**src/rtl/seg_scan_ctrl.sv**
```systemverilog
// Time-multiplexed scan controller for an 8-digit seven-segment display.
// New images are double-buffered and only take effect at frame boundaries.
module seg_scan_ctrl #(
  parameter int N_DIGITS     = 8,
  parameter int REFRESH_DIV  = 100000,
  parameter int BLANK_CYCLES = 1000
) (
  input  logic                  clk,
  input  logic                  reset,
  input  logic                  load_valid,
  output logic                  load_ready,
  input  logic [4*N_DIGITS-1:0] load_value,
  input  logic [N_DIGITS-1:0]   load_dp,
  input  logic [N_DIGITS-1:0]   load_en,
  output logic [6:0]            sevenSeg,
  output logic                  dp,
  output logic [7:0]            anodes,
  output logic [2:0]            digit_idx,
  output logic                  frame_tick
);

  localparam int CNT_W = (REFRESH_DIV > 1) ? $clog2(REFRESH_DIV) : 1;
  localparam logic [CNT_W-1:0] CNT_LAST   = CNT_W'(REFRESH_DIV - 1);
  localparam logic [CNT_W-1:0] CNT_BLANK  = CNT_W'(BLANK_CYCLES);
  localparam logic [2:0]       LAST_DIGIT = 3'(N_DIGITS - 1);

  logic [CNT_W-1:0]             cnt;
  logic [CNT_W-1:0]             cnt_next;
  logic [2:0]                   idx_next;
  logic                         slot_wrap;
  logic                         frame_wrap;
  logic                         accept;
  logic                         apply_pending;
  logic                         show_next;

  logic [N_DIGITS-1:0][3:0]     shadow_value;
  logic [N_DIGITS-1:0][3:0]     shadow_value_next;
  logic [N_DIGITS-1:0]          shadow_dp;
  logic [N_DIGITS-1:0]          shadow_dp_next;
  logic [N_DIGITS-1:0]          shadow_en;
  logic [N_DIGITS-1:0]          shadow_en_next;

  logic [N_DIGITS-1:0][3:0]     pending_value;
  logic [N_DIGITS-1:0]          pending_dp;
  logic [N_DIGITS-1:0]          pending_en;
  logic                         pending_full;

  logic [6:0]                   seg_next;
  logic                         dp_next;
  logic [7:0]                   anodes_next;

  function automatic logic [6:0] hex_decode(input logic [3:0] nibble);
    case (nibble)
      4'h0:    hex_decode = 7'b0000001;
      4'h1:    hex_decode = 7'b1001111;
      4'h2:    hex_decode = 7'b0010010;
      4'h3:    hex_decode = 7'b0000110;
      4'h4:    hex_decode = 7'b1001100;
      4'h5:    hex_decode = 7'b0100100;
      4'h6:    hex_decode = 7'b0100000;
      4'h7:    hex_decode = 7'b0001111;
      4'h8:    hex_decode = 7'b0000000;
      4'h9:    hex_decode = 7'b0000100;
      4'hA:    hex_decode = 7'b0001000;
      4'hB:    hex_decode = 7'b1100000;
      4'hC:    hex_decode = 7'b0110001;
      4'hD:    hex_decode = 7'b1000010;
      4'hE:    hex_decode = 7'b0110000;
      default: hex_decode = 7'b0111000;
    endcase
  endfunction

  assign load_ready    = ~pending_full;
  assign accept        = load_valid & ~pending_full;
  assign slot_wrap     = (cnt == CNT_LAST);
  assign frame_wrap    = slot_wrap & (digit_idx == LAST_DIGIT);
  assign apply_pending = frame_wrap & pending_full;

  // Outputs are registered from the next-cycle scan position and image, so
  // each cycle's segments/anodes match that cycle's cnt, digit and shadow.
  always_comb begin
    cnt_next          = slot_wrap ? '0 : cnt + CNT_W'(1);
    idx_next          = digit_idx;
    shadow_value_next = shadow_value;
    shadow_dp_next    = shadow_dp;
    shadow_en_next    = shadow_en;
    seg_next          = 7'h7F;
    dp_next           = 1'b1;
    anodes_next       = 8'hFF;

    if (slot_wrap) begin
      idx_next = frame_wrap ? 3'd0 : digit_idx + 3'd1;
    end

    if (apply_pending) begin
      shadow_value_next = pending_value;
      shadow_dp_next    = pending_dp;
      shadow_en_next    = pending_en;
    end

    show_next = (cnt_next >= CNT_BLANK);
    if (show_next) begin
      seg_next = hex_decode(shadow_value_next[idx_next]);
      dp_next  = ~shadow_dp_next[idx_next];
      if (shadow_en_next[idx_next]) begin
        anodes_next[idx_next] = 1'b0;
      end
    end
  end

  // Scan position, image buffers and display registers share one clock edge.
  always_ff @(posedge clk or negedge reset) begin
    if (!reset) begin
      cnt           <= '0;
      digit_idx     <= 3'd0;
      frame_tick    <= 1'b0;
      anodes        <= 8'hFF;
      sevenSeg      <= 7'h7F;
      dp            <= 1'b1;
      shadow_value  <= '0;
      shadow_dp     <= '0;
      shadow_en     <= '0;
      pending_value <= '0;
      pending_dp    <= '0;
      pending_en    <= '0;
      pending_full  <= 1'b0;
    end else begin
      cnt          <= cnt_next;
      digit_idx    <= idx_next;
      frame_tick   <= frame_wrap;
      anodes       <= anodes_next;
      sevenSeg     <= seg_next;
      dp           <= dp_next;
      shadow_value <= shadow_value_next;
      shadow_dp    <= shadow_dp_next;
      shadow_en    <= shadow_en_next;

      // Accept and apply never coincide: accept needs an empty buffer.
      if (accept) begin
        pending_value <= load_value;
        pending_dp    <= load_dp;
        pending_en    <= load_en;
        pending_full  <= 1'b1;
      end else if (apply_pending) begin
        pending_full  <= 1'b0;
      end
    end
  end

endmodule

```
**config.mk**
```make
export PLATFORM = ihp-sg13g2
export DESIGN_NAME = seg_scan_ctrl
export DESIGN_NICKNAME = d
export VERILOG_FILES = /design/src/rtl/seg_scan_ctrl.sv
export SDC_FILE = /design/constraint.sdc
export NUM_CORES = 1
export LEC_CHECK = 0
export BUFFER_PORTS_ARGS = -buffer_cell sg13g2_buf_2
export CORE_MARGIN = 17
export CORE_UTILIZATION = 55
export DETAILED_ROUTE_END_ITERATION = 10
export PLACE_DENSITY = 0.79
export REMOVE_ABC_BUFFERS = 1
export SYNTH_ARGS = -nofsm -noshare
export SYNTH_HDL_FRONTEND = slang
export SYNTH_SLANG_ARGS = --single-unit
```
**constraint.sdc**
```tcl
create_clock -name clk -period 1.95 [get_ports clk]
set_input_delay 0.195 -clock clk [delete_from_list [all_inputs] [get_ports clk]]
set_output_delay 0.195 -clock clk [all_outputs]
set_load 0.05 [all_outputs]
```
# == Word-level counts from Yosys, hierarchy flattened ==
# Memories as Yosys holds them, arrays and structs flattened.
# Cells that the tools add are included.
# word_totals
reg_bits,134
rom_bits,112
out_inout_bits,21
wordCells,63
n_memories,1
# memory_table
memory,words,width,read_ports,rd_ports_with_merged_regs,wr,line_no,text
(name not given),16,7,1,0,0,53,case (nibble)
# op_classes
n_addsub,2
n_lt_le_gt_ge,3
n_eq_ne,2
n_mux,20
n_bitwise,6
n_reduce_logical,2
# op_table
operator,count
$mux 32,1
$mux 8,4
$add 17x1->17 const B,1
$eq 17x17->1 const B,1
$ge 17x10->1 const B,1
$mux 17,1
$bmux 4 s3,1
$not 8->8,1
$mux 7,1
$bmux 1 s3,2
$mux 1,6
$mux 3,2
$lt 3x4->1 const B,1
$mux 4,1
$add 3x1->3 const B,1
$and 1x1->1,3
$demux 1 s3,1
$eq 3x3->1 const B,1
$ge 3x1->1 const B,1
$not 1->1,2
$reduce_bool 2->1,1
$logic_and 1x1->1,1

# == Logic depth before layout (Yosys ltp) ==
# Gate-level depths: netlist (run 1).
# logic_depth
depth_word,11
depth_mapped,14
mapped_depth_nobuf,10

# == Worst setup path after synthesis (run 1) ==
# Ideal clock, no wire load.
# synth_timing
kind,flip-flop to flip-flop
start,register cnt[0]
end,register sevenSeg[1]
setup_time_ps,122
arrival_time_ps,1650
slack_ps,179
stages_incl_launch_ff,14
period_less_slack_ps,1771
path_cell_list,dfrbpq_1 > nand3_1 > nor2_2 > nand4_1 > buf_4 > buf_16 > buf_16 > mux2_1 > a22oi_1 > and4_2 > buf_8 > a21oi_1 > o21ai_1 > nor2b_1
# synth_lines
element,line_no,text
from (decl),27,logic [CNT_W-1:0] cnt;
from (signal assigned),128,cnt <= cnt_next;
to (signal assigned),132,sevenSeg <= seg_next;
to (decl),15,"output logic [6:0] sevenSeg,"

# == Final worst setup path (run 1) ==
# layout_timing
start,register cnt[14]
end,register sevenSeg[6]
# layout_via
elab_chain_len,8
elab_cells_between_ends,13
cone_classes,1 x add/sub; 1 x order compare; 1 x eq/ne; 7 x mux; 2 x bitwise; 1 x memory
# layout_lines
element,line_no,text
branches (longest 7 deep; another with $add 17x1->17),n/a,
$mux 7 *,102,if (show_next) begin
# Every way passes the cells marked *. The select of a mux whose other input is x is not followed.
# A chain may end at the register's enable or synchronous reset.

==> results.md, run 1 <==
* Nets@finish at 708
* Worst path bufs/invs at 2
* Antenna violations before repair at 0
* H-tree Lvls at 5
* Skew final at just under 0.01 ns
* Failing checks: fanout limit, setup timing
* Filler cell count at 713
* Overall Global Routing Usage at 0.0856
* Final Hold Violating Endpoints at 0
* Worst Hold Depth at 2
* CTS clock-pin slew for the worst setup and hold paths at 0.02 ns
* Die area at 30100 sq um
* Via count at 4198
* DR iter-0 viols at 217
* Register bit total from synthesis at 134
* Global-route wire length before repair at 29600 um
* RSZ-0062 raised after global routing: true
* Layout area overhead at 26.8%
* Synth top area share at 0.614
* Post-route minimum period at ~2.0 ns
* Worst IR Drop VDD at 7.09 mV
* Antenna-violating nets left at 0
* Pre-CTS worst setup slack at -0.214 ns
* Top Family by Delay on Critical Path: simple AND/OR/NAND/NOR gates
* IO Pins at a little over 70
* Most common cell after layout, fill and taps aside: dfrbpq_1
* Crit start category: flip-flop
* Row count at 36
* HP Class: input pin to flip-flop
* Register area share after synthesis at 0.614
* Setup TNS at -0.178 ns
* Clock sink total at 134
* Synth Area per Inst at 23.4 sq um
* Actual slew at the worst max-slew pin at around 0.31 ns
* Critical Path RT at 2.17 ns
* DIE HEIGHT at 173 um
* Part of the cycle the worst path needs at 1.03
* Core ar. at about 19000 sq um
* Share of layout cells above drive strength 1 at 0.256
* FF-to-FF path depth at 12
* Slew Limit Fails at 0
* Pleak at 463 nW
* Max-cap violation count at 0
* Most frequent CP cell: nor2_2
* Area contributors post-synth: dfrbpq_1 61%, mux2_1 18%, xnor2_1 1.8%, nand2_1 1.5%, o21ai_1 1.4%
* Top FF cell, synth: dfrbpq_1
* Max-fanout violation count at 1
* Status: finished with violations
* Crit Path Max Fanout at 5
* Max incr delay on CP at 0.24 ns
* Yosys cell types at 35
* Final worst setup slack at -0.0601 ns
* Drt pass-1 iters at 4
* Commonest non-fill, non-tap cells in the layout: 134 x dfrbpq_1, 102 x mux2_1, 88 x buf_2, 80 x buf_1, 36 x buf_8
* Final setup fails at 6
* Pwr Total at 7.48 mW
* Largest net degree at the start of global routing at 17
* FMAX at 497 MHz
* Crit path max-delay cell type: mux2_2
* Vias in the first global route at 4395
* Clock Tree Root: buf_8
* Drt wl/cell at 29.0 um
* Final instance area at roughly 14000 sq um
* Reg2reg setup slack at -0.06 ns
* Remaining Overflow, GRT at 0
* Synth area leader: dfrbpq_1
* Crit. End Element: flip-flop
* TritonCTS clock tree: built
* Final HPWL DP at 13200 um
* DR DRC count at 0
* GP Congestion at 0.492
* Relative slew slack at 0.878
* PortBufs at 71
* Wirelength, routed at roughly 19000 um
* Crit path DAT at roughly 2.2 ns
* Initial Util at 0.566
* CTS buffer count at 49
* # diodes at 0
* Tap cells at 0
* Crit Path Class: flip-flop to flip-flop
* Synth Instances at approximately 460
* Die X at 173 um
* Buffers from clock root to sink, at most at 3
* Dpl cell area at around 12000 sq um
* CP Depth at 12
* Pwr dens at 552 nW/um^2
* Worst skew pair latency at roughly 0.37 ns
* Syn Std Cell Area at 10700 sq um
* Crit-path cells: nand2b_1 -> nor4_2 -> buf_1 -> and3_2 -> mux2_2 -> a22oi_1 -> and2_2 -> nand4_1 -> buf_2 -> nor2_2 -> nor2_2 -> a221oi_1
* Yosys warns at 1
* Vias per std cell at 6.35
[flip-flops by register name, summed over array words and instances (netlist names)]
register / cells
pending_value: 32
shadow_value: 32
cnt: 17
anodes: 8
pending_dp: 8
pending_en: 8
shadow_dp: 8
shadow_en: 8
sevenSeg: 7
digit_idx: 3
dp: 1
frame_tick: 1
pending_full: 1
[where the power goes]
| group | total [mW] | internal, mW | switching, mW |
|---|---|---|---|
| Sequential | 3.90 | 3.85 | 0.0471 |
| Combinational | 0.155 | 0.0932 | 0.0613 |
| Clock | 3.43 | 2.44 | 0.996 |
| Total | 7.48 | 6.38 | 1.10 |
[per-stage QoR]
| stage | hold slack, ns | std cells | utilization |
|---|---|---|---|
| 2_1_floorplan | 0.268 | 423 | - |
| 3_3_place_gp | 0.280 | 565 | 0.609 |
| 3_5_place_dp | 0.288 | 565 | 0.609 |
| 4_1_cts | 0.00201 | 632 | 0.698 |
| 5_1_grt | 0.000262 | 661 | 0.718 |
| 6_report | 0.0154 | 661 | 0.718 |
[final timing paths]
kind,start,endpoint
worst max-delay path,cnt[14]$_DFF_PN0_,sevenSeg[6]$_DFF_PN1_
worst min-delay path,load_value[28],pending_value[28]$_DFFE_PN0P_
worst max register to register,cnt[14]$_DFF_PN0_,sevenSeg[6]$_DFF_PN1_
worst min register to register,shadow_en[2]$_DFF_PN0_,anodes[2]$_DFF_PN1_
max in group asynchronous,reset,shadow_value[20]$_DFF_PN0_
min in group asynchronous,reset,shadow_en[2]$_DFF_PN0_
[cell families after synthesis]
group                     after synthesis  share of synthesized area
AOI/OAI and AO/OA                      42                     0.0402
xor gates and xnor gates               17                     0.0231
buffers and inverters                  55                     0.0511
DFF                                   134                      0.614
muxes                                 104                      0.177
and+or+nand+nor                       104                     0.0950
[layout make-up]
class	count	area (sq um)	share of cell area
flip-flops and latches	134	6560	0.484
repair buffers	183	1700	0.125
clock inverters	6	32.7	0.00241
inverters	22	120	0.00883
multi-input cells	267	3640	0.269
clock buffers	49	1500	0.111
[worst register-to-register path: stages (launching register included)]
cell and delay (ns):
dfrbpq_1 0.17, nand2b_1 0.13, nor4_2 0.18, buf_1 0.12
and3_2 0.19, mux2_2 0.24, a22oi_1 0.12, and2_2 0.14
nand4_1 0.16, buf_2 0.15, nor2_2 0.09, nor2_2 0.05
a221oi_1 0.13
[per-layer routing]
metal	GRT usage	part of all wire	up-vias	wire length, um
Metal1	-	-	2110	-
Metal2	0.219	0.52	1943	10000
Metal3	0.132	0.43	143	8260
Metal4	0.00209	0.044	2	847
Metal5	0	0.00063	-	12
[repair_timing]
item                                   in CTS  in global routing
hold buffers                                1                  5
setup endpoints to repair                   7                 10
setup buffers                              11                 24
pin swaps                                   5                 19
endpoints found under the hold margin       1                  5
resized for setup                           6                 19
[cell usage after synthesis, types with 9 or more instances]
master	number
dfrbpq_1	134
xnor2_1	13
a22oi_1	13
o21ai_1	17
and2_1	9
inv_1	22
nor2_1	11
mux2_1	104
nand4_1	9
and3_1	10
nand2_1	22
nor3_1	10
buf_1	17
No activity file was read; power rests on OpenSTA's default activity.
==> run 2: changes to the inputs <==
- CORE_UTILIZATION: 55 -> 52
- GPL_TIMING_DRIVEN: default -> 0
- PLACE_DENSITY: 0.79 -> 0.78
- clock period: 1.95 -> 1.7 ns (I/O delays scaled with it)
==> run 2 against run 1 <==
The run still ends with fanout limit, setup timing unresolved. Global-route usage grew 1.1 points. Final cell count rose by 7.3%. Die area grew 4.6%. Non-clock buffer count increased by 48. Clock skew shrank 0.0038 ns. Setup slack worse by 0.34 ns. Critical path depth increased by 2. Register-to-register slack lost 0.34 ns. Sequential share of layout area is 3.2 points lower. First-iteration DRC count increased by 81%. Largest cell class unchanged. Highest routed layer is now Metal4.
==> results.md, run 2 (same netlist as run 1, synthesis figures left out) <==
* Setup TNS at -3.23 ns (was -0.178 ns)
* # diodes at 0 (unchanged)
* Tap cells at 0 (unchanged)
* Buffers from clock root to sink, at most at 3 (unchanged)
* Commonest non-fill, non-tap cells in the layout: 120 x dfrbpq_1, 103 x mux2_1, 85 x buf_1, 82 x buf_2, 46 x buf_8 (was 134 x dfrbpq_1, 102 x mux2_1, 88 x buf_2, 80 x buf_1, 36 x buf_8)
* Part of the cycle the worst path needs at 1.24 (was 1.03)
* Net Sw Power at 1.34 mW (was 1.10 mW)
* Dpl cell area at 11300 sq um (was 11500 sq um)
* Final Hold Violating Endpoints at 0 (unchanged)
* Wirelength, routed at 23600 um (was 19200 um)
* Final Core Density at 0.728 (was 0.718)
* Hold Crit Start: load_value[0] (was load_value[28])
* Clock Tree Root: buf_8 (unchanged)
* Critical Path RT at 1.94 ns (was 2.17 ns)
* Pwr dens at 597 nW/um^2 (was 552 nW/um^2)
* Antenna violations before repair at 0 (unchanged)
* Largest net degree at the start of global routing at 17 (unchanged)
* Most common cell after layout, fill and taps aside: dfrbpq_1 (unchanged)
* DR DRC count at 0 (unchanged)
* IO Pins at 72 (unchanged)
* Status: finished with violations (unchanged)
* Drt wl/cell at 33.3 um (was 29.0 um)
* Row count at 37 (was 36)
* Multi-input logic area at 3670 sq um (was 3640 sq um)
* RSZ-0062 raised after global routing: true (unchanged)
* Comb pwr share at 0.027 (was 0.021)
* HP Class: input pin to flip-flop (unchanged)
* Actual slew at the worst max-slew pin at 0.309 ns (was 0.307 ns)
* Core ar. at 20000 sq um (was 18900 sq um)
* Remaining Overflow, GRT at 0 (unchanged)
* Clock sink total at 134 (unchanged)
* TritonCTS clock tree: built (unchanged)
* H-tree Lvls at 5 (unchanged)
* Max-fanout violation count at 1 (unchanged)
* Worst r2r src: cnt[13]$_DFF_PN0_ (was cnt[14]$_DFF_PN0_)
* Reg2reg setup slack at -0.40 ns (was -0.06 ns)
* Slew Limit Fails at 0 (unchanged)
* Crit. End Element: flip-flop (unchanged)
* Post-route minimum period at 2.10 ns (was 2.01 ns)
* Crit Path Class: flip-flop to flip-flop (unchanged)
* CTS clock-pin slew for the worst setup and hold paths at 0.03 ns (was 0.02 ns)
* Skew final at 0.00588 ns (was 0.00971 ns)
* Pwr Total at 8.70 mW (was 7.48 mW)
* Crit Path Max Fanout at 8 (was 5)
* Final HPWL DP at 13600 um (was 13200 um)
* Antenna-violating nets left at 0 (unchanged)
* Die X at 177 um (was 173 um)
* Layout Cells excl Fill at 709 (was 661)
* FMAX at 476 MHz (was 497 MHz)
* Layout area overhead at 36.3% (was 26.8%)
* Final setup fails at 15 (was 6)
* Crit start category: flip-flop (unchanged)
* CP Launch Point: cnt[13]$_DFF_PN0_ (was cnt[14]$_DFF_PN0_)
* CTS buffer count at 49 (unchanged)
* Drt pass-1 iters at 5 (was 4)
* Vias in the first global route at 4691 (was 4395)
* DR iter-0 viols at 392 (was 217)
* PortBufs at 71 (unchanged)
* Worst IR Drop VDD at 3.04 mV (was 7.09 mV)
* Vias per std cell at 6.59 (was 6.35)
* Final instance area at 14600 sq um (was 13600 sq um)
* DR WL Metal3 at 9270 um (was 8260 um)
* Initial Util at 0.534 (was 0.566)
* Filler cell count at 742 (was 713)
* Top Registers: pending_value x32, shadow_value x32, cnt x17 (unchanged)
* Cells after DPL at 543 (was 565)
* Overall Global Routing Usage at 0.0964 (was 0.0856)
* Die area at 31500 sq um (was 30100 sq um)
* Storage element area at 6590 sq um (was 6560 sq um)
* Worst hold slack at 0.0137 ns (was 0.0154 ns)
* Share of layout cells above drive strength 1 at 0.285 (was 0.256)
* Global-route wire length before repair at 34300 um (was 29600 um)
* Max-cap violation count at 0 (unchanged)
* Final worst setup slack at -0.402 ns (was -0.0601 ns)
* Failing checks: fanout limit, setup timing (unchanged)
* Worst skew pair latency at 0.36 ns (was 0.37 ns)
* DIE HEIGHT at 177 um (was 173 um)
* Nets@finish at 756 (was 708)
* Internal Power at 7.36 mW (was 6.38 mW)
* Routed Metal2 length at 12700 um (was 10000 um)
* Via count at 4672 (was 4198)
* Pre-CTS worst setup slack at -1.27 ns (was -0.214 ns)
* Pleak at 495 nW (was 463 nW)
* Sequential share of power at 0.514 (was 0.521)
* Metal4 Wirelength at 1570 um (was 847 um)
* Clk pwr share at 0.459 (about the same)
* Crit path DAT at 2.34 ns (was 2.23 ns)
* GP Congestion at 0.483 (was 0.492)
* Relative slew slack at 0.877 (was 0.878)
* Switch share at 0.154 (was 0.148)
==> run 2: area by class of cell <==
cell class                 instances  area share
multi-input combinational        267       0.252
clock buffer                      49       0.103
inverter                          22     0.00909
clock inverter                     6     0.00224
timing repair buffer             231       0.181
sequential                       134       0.452
==> run 2: timing repair <==
| action | in CTS | in global routing |
|---|---|---|
| hold endpoints to repair | 37 | 4 |
| pin swaps | 19 | 21 |
| resized for setup | 61 | 40 |
| hold buffers | 37 | 4 |
| setup buffers | 55 | 31 |
| setup endpoints to repair | 55 | 18 |
==> run 2: final timing paths <==
check	to	cells after the start
worst max-delay path	sevenSeg[1]$_DFF_PN1_	14
worst max register to register	sevenSeg[1]$_DFF_PN1_	14
worst min-delay path	pending_value[0]$_DFFE_PN0P_	2
min in group asynchronous	shadow_en[1]$_DFF_PN0_	3
worst min register to register	cnt[4]$_DFF_PN0_	1
max in group asynchronous	cnt[11]$_DFF_PN0_	5
==> run 2: power groups by stage <==
stage | registers, mW | clock network (mW) | logic, mW
2_1_floorplan | 4.48 | 0 | 0.0706
3_3_place_gp | 4.51 | 0 | 0.149
3_5_place_dp | 4.50 | 0 | 0.168
4_1_cts | 4.47 | 3.96 | 0.223
5_1_grt | 4.48 | 4.15 | 0.251
6_report | 4.47 | 3.99 | 0.232
==> run 2: worst max-delay path, cell delays in order (launching register included) <==
cell	delay, ns
dfrbpq_2	0.18
or3_1	0.19
nor3_2	0.12
nand4_1	0.19
buf_4	0.14
buf_16	0.08
buf_16	0.07
buf_1	0.08
mux2_1	0.16
a22oi_1	0.10
and4_2	0.22
buf_8	0.10
a21oi_1	0.10
o21ai_1	0.13
nor2b_1	0.12
==> run 2: layer usage <==
metal / vias to the layer above / share of wire / track usage
Metal3: 218 / 0.39 / 0.138
Metal2: 2252 / 0.54 / 0.257
Metal1: 2202 / - / -
Metal5: - / 0 / 0
Metal4: 0 / 0.067 / 0.00544
==> run 3: changes to the inputs <==
- CTS_BUF_LIST: default -> sg13g2_buf_16
==> run 3 against run 2 <==
Setup slack got worse by 0.015 ns. Fmax is 0.69% lower. Core utilization decreased by 0.63 points. Total power grew 18%. Worst hold slack improved by 0.065 ns. Sequential share of layout area grew 0.35 points. Wire length down 2.7%. The flow still finishes with violations (fanout limit, setup timing). Die area did not move.
==> results.md, run 3 (same netlist as run 1, synthesis figures left out) <==
* Final instance area at 14400 sq um (was 14600 sq um)
* Commonest non-fill, non-tap cells in the layout: 123 x dfrbpq_1, 103 x mux2_1, 88 x buf_2, 76 x buf_1, 51 x buf_16 (was 120 x dfrbpq_1, 103 x mux2_1, 85 x buf_1, 82 x buf_2, 46 x buf_8)
* Layout Cells excl Fill at 663 (was 709)
* CTS buffer count at 49 (unchanged)
* HP Class: input pin to flip-flop (unchanged)
* RSZ-0062 raised after global routing: true (unchanged)
* Initial Util at 0.534 (unchanged)
* Via count at 4526 (was 4672)
* Worst Hold Depth at 2 (unchanged)
* TritonCTS clock tree: built (unchanged)
* Crit Path Max Fanout at 6 (was 8)
* Filler cell count at 733 (was 742)
* Core ar. at 20000 sq um (unchanged)
* Switch share at 0.149 (was 0.154)
* PortBufs at 71 (unchanged)
* Final setup fails at 15 (unchanged)
* Setup TNS at -2.88 ns (was -3.23 ns)
* Overall Global Routing Usage at 0.0958 (was 0.0964)
* Relative slew slack at 0.886 (was 0.877)
* Max-cap violation count at 0 (unchanged)
* Crit. End Element: flip-flop (unchanged)
* Dpl cell area at 11300 sq um (unchanged)
* Part of the cycle the worst path needs at 1.24 (about the same)
* Post-route minimum period at 2.12 ns (was 2.10 ns)
* DR iter-0 viols at 356 (was 392)
* Top Registers: pending_value x32, shadow_value x32, cnt x17 (unchanged)
* FF-to-FF path depth at 12 (was 14)
* Die X at 177 um (unchanged)
* Final Hold Violating Endpoints at 0 (unchanged)
* IO Pins at 72 (unchanged)
* Vias in the first global route at 4553 (was 4691)
* Tap cells at 0 (unchanged)
* Nets@finish at 710 (was 756)
* CP Launch Point: cnt[14]$_DFF_PN0_ (was cnt[13]$_DFF_PN0_)
* Internal Power at 8.70 mW (was 7.36 mW)
* Reg2reg setup slack at -0.42 ns (was -0.40 ns)
* Worst IR Drop VDD at 6.08 mV (was 3.04 mV)
* Sequential share of power at 0.438 (was 0.514)
* Row count at 37 (unchanged)
* Worst r2r src: cnt[14]$_DFF_PN0_ (was cnt[13]$_DFF_PN0_)
* Clock Tree Root: buf_16 (was buf_8)
* Worst skew pair latency at 0.28 ns (was 0.36 ns)
* Drt pass-1 iters at 5 (unchanged)
* Vias per std cell at 6.83 (was 6.59)
* Pleak at 507 nW (was 495 nW)
* Final worst setup slack at -0.416 ns (was -0.402 ns)
* Cells after DPL at 543 (unchanged)
* Drt wl/cell at 34.6 um (was 33.3 um)
* Share of layout cells above drive strength 1 at 0.299 (was 0.285)
* Critical Path RT at 1.86 ns (was 1.94 ns)
* Crit start category: flip-flop (unchanged)
* Clk pwr share at 0.545 (was 0.459)
* Clock sink total at 134 (unchanged)
* Largest net degree at the start of global routing at 17 (unchanged)
* Failing checks: fanout limit, setup timing (unchanged)
* # diodes at 0 (unchanged)
* CP endpoint: sevenSeg[5]$_DFF_PN1_ (was sevenSeg[1]$_DFF_PN1_)
* GP Congestion at 0.483 (unchanged)
* Max-fanout violation count at 1 (unchanged)
* Skew final at 0.00863 ns (was 0.00588 ns)
* Net Sw Power at 1.52 mW (was 1.34 mW)
* Wirelength, routed at 23000 um (was 23600 um)
* Antenna-violating nets left at 0 (unchanged)
* Remaining Overflow, GRT at 0 (unchanged)
* Buffers from clock root to sink, at most at 3 (unchanged)
* DIE HEIGHT at 177 um (unchanged)
* DR DRC count at 0 (unchanged)
* Antenna violations before repair at 0 (unchanged)
* H-tree Lvls at 5 (unchanged)
* Final HPWL DP at 13600 um (unchanged)
* Slew Limit Fails at 0 (unchanged)
* Crit Path Class: flip-flop to flip-flop (unchanged)
* Actual slew at the worst max-slew pin at 0.285 ns (was 0.309 ns)
* CTS clock-pin slew for the worst setup and hold paths at 0.02 ns (was 0.03 ns)
* Layout area overhead at 35.1% (was 36.3%)
* Most common cell after layout, fill and taps aside: dfrbpq_1 (unchanged)
* Die area at 31500 sq um (unchanged)
* Comb pwr share at 0.017 (was 0.027)
* Status: finished with violations (unchanged)
* Global-route wire length before repair at 33800 um (was 34300 um)
* Crit path DAT at 2.27 ns (was 2.34 ns)
* Capture point of the worst reg-to-reg path: sevenSeg[5]$_DFF_PN1_ (was sevenSeg[1]$_DFF_PN1_)
* Pwr dens at 708 nW/um^2 (was 597 nW/um^2)
* FMAX at 473 MHz (was 476 MHz)
[run 3: cell count changes in the layout (fill, tap and decap cells not counted), sizes merged]
cell         before  now
buf             239  234
dlygate4sd3      41    0
[run 3: what timing repair did]
item / in CTS / in global routing
gates resized for setup: 57 / 34
setup endpoints to repair: 55 / 18
pin swaps: 19 / 27
hold buffers: 0 / 0
setup buffers: 52 / 28
[run 3: final cells by class]
type / count / area (sq um) / share of cell area
clock inverters: 6 / 32.7 / 0.00226
repair buffers: 185 / 1820 / 0.126
inverters: 22 / 120 / 0.00829
multi-input cells: 267 / 3670 / 0.254
flip-flops and latches: 134 / 6580 / 0.456
clock buffers: 49 / 2220 / 0.154
[run 3: worst min-delay path by stage]
stage                                    end              from
6_report       pending_value[26]$_DFFE_PN0P_    load_value[26]
5_1_grt        pending_value[14]$_DFFE_PN0P_    load_value[14]
2_1_floorplan            anodes[0]$_DFF_PN1_             reset
4_1_cts            pending_en[3]$_DFFE_PN0P_        load_en[3]
3_3_place_gp                cnt[1]$_DFF_PN0_  cnt[1]$_DFF_PN0_
3_5_place_dp                cnt[1]$_DFF_PN0_  cnt[1]$_DFF_PN0_
[run 3: per-stage QoR]
step | hold WS [ns] | total power [mW] | setup WS [ns] | util
floorplan | 0.267 | 4.55 | -2.32 | -
global placement | 0.279 | 4.66 | -3.40 | 0.545
detailed placement | 0.284 | 4.67 | -1.27 | 0.563
CTS | 0.0477 | 10.2 | -0.260 | 0.708
global route | 0.0421 | 10.4 | -0.448 | 0.722
finish | 0.0787 | 10.2 | -0.416 | 0.722
[run 3: power groups by stage]
stage	combinational [mW]	clock [mW]	sequential (mW)
2_1_floorplan	0.0706	0	4.48
3_3_place_gp	0.149	0	4.51
3_5_place_dp	0.168	0	4.50
4_1_cts	0.171	5.58	4.48
5_1_grt	0.187	5.75	4.49
6_report	0.171	5.58	4.48
[run 3: critical path: stages, from the launching register on]
cell and delay, ns:
dfrbpq_2 0.20, nand2b_2 0.12, buf_2 0.09, nor4_2 0.15, nand3_1 0.18, xnor2_1 0.19
and3_1 0.32, a22oi_1 0.12, and4_2 0.16, buf_8 0.09, or2_1 0.13, o21ai_1 0.17
a21oi_1 0.07
[run 3: per-layer routing]
metal / global-route usage / routed length, um / vias to the layer above
Metal3: 0.134 / 8890 / 255
Metal2: 0.259 / 12300 / 2155
Metal4: 0.00544 / 1760 / 6
Metal1: - / - / 2110
Metal5: 0 / 29 / -
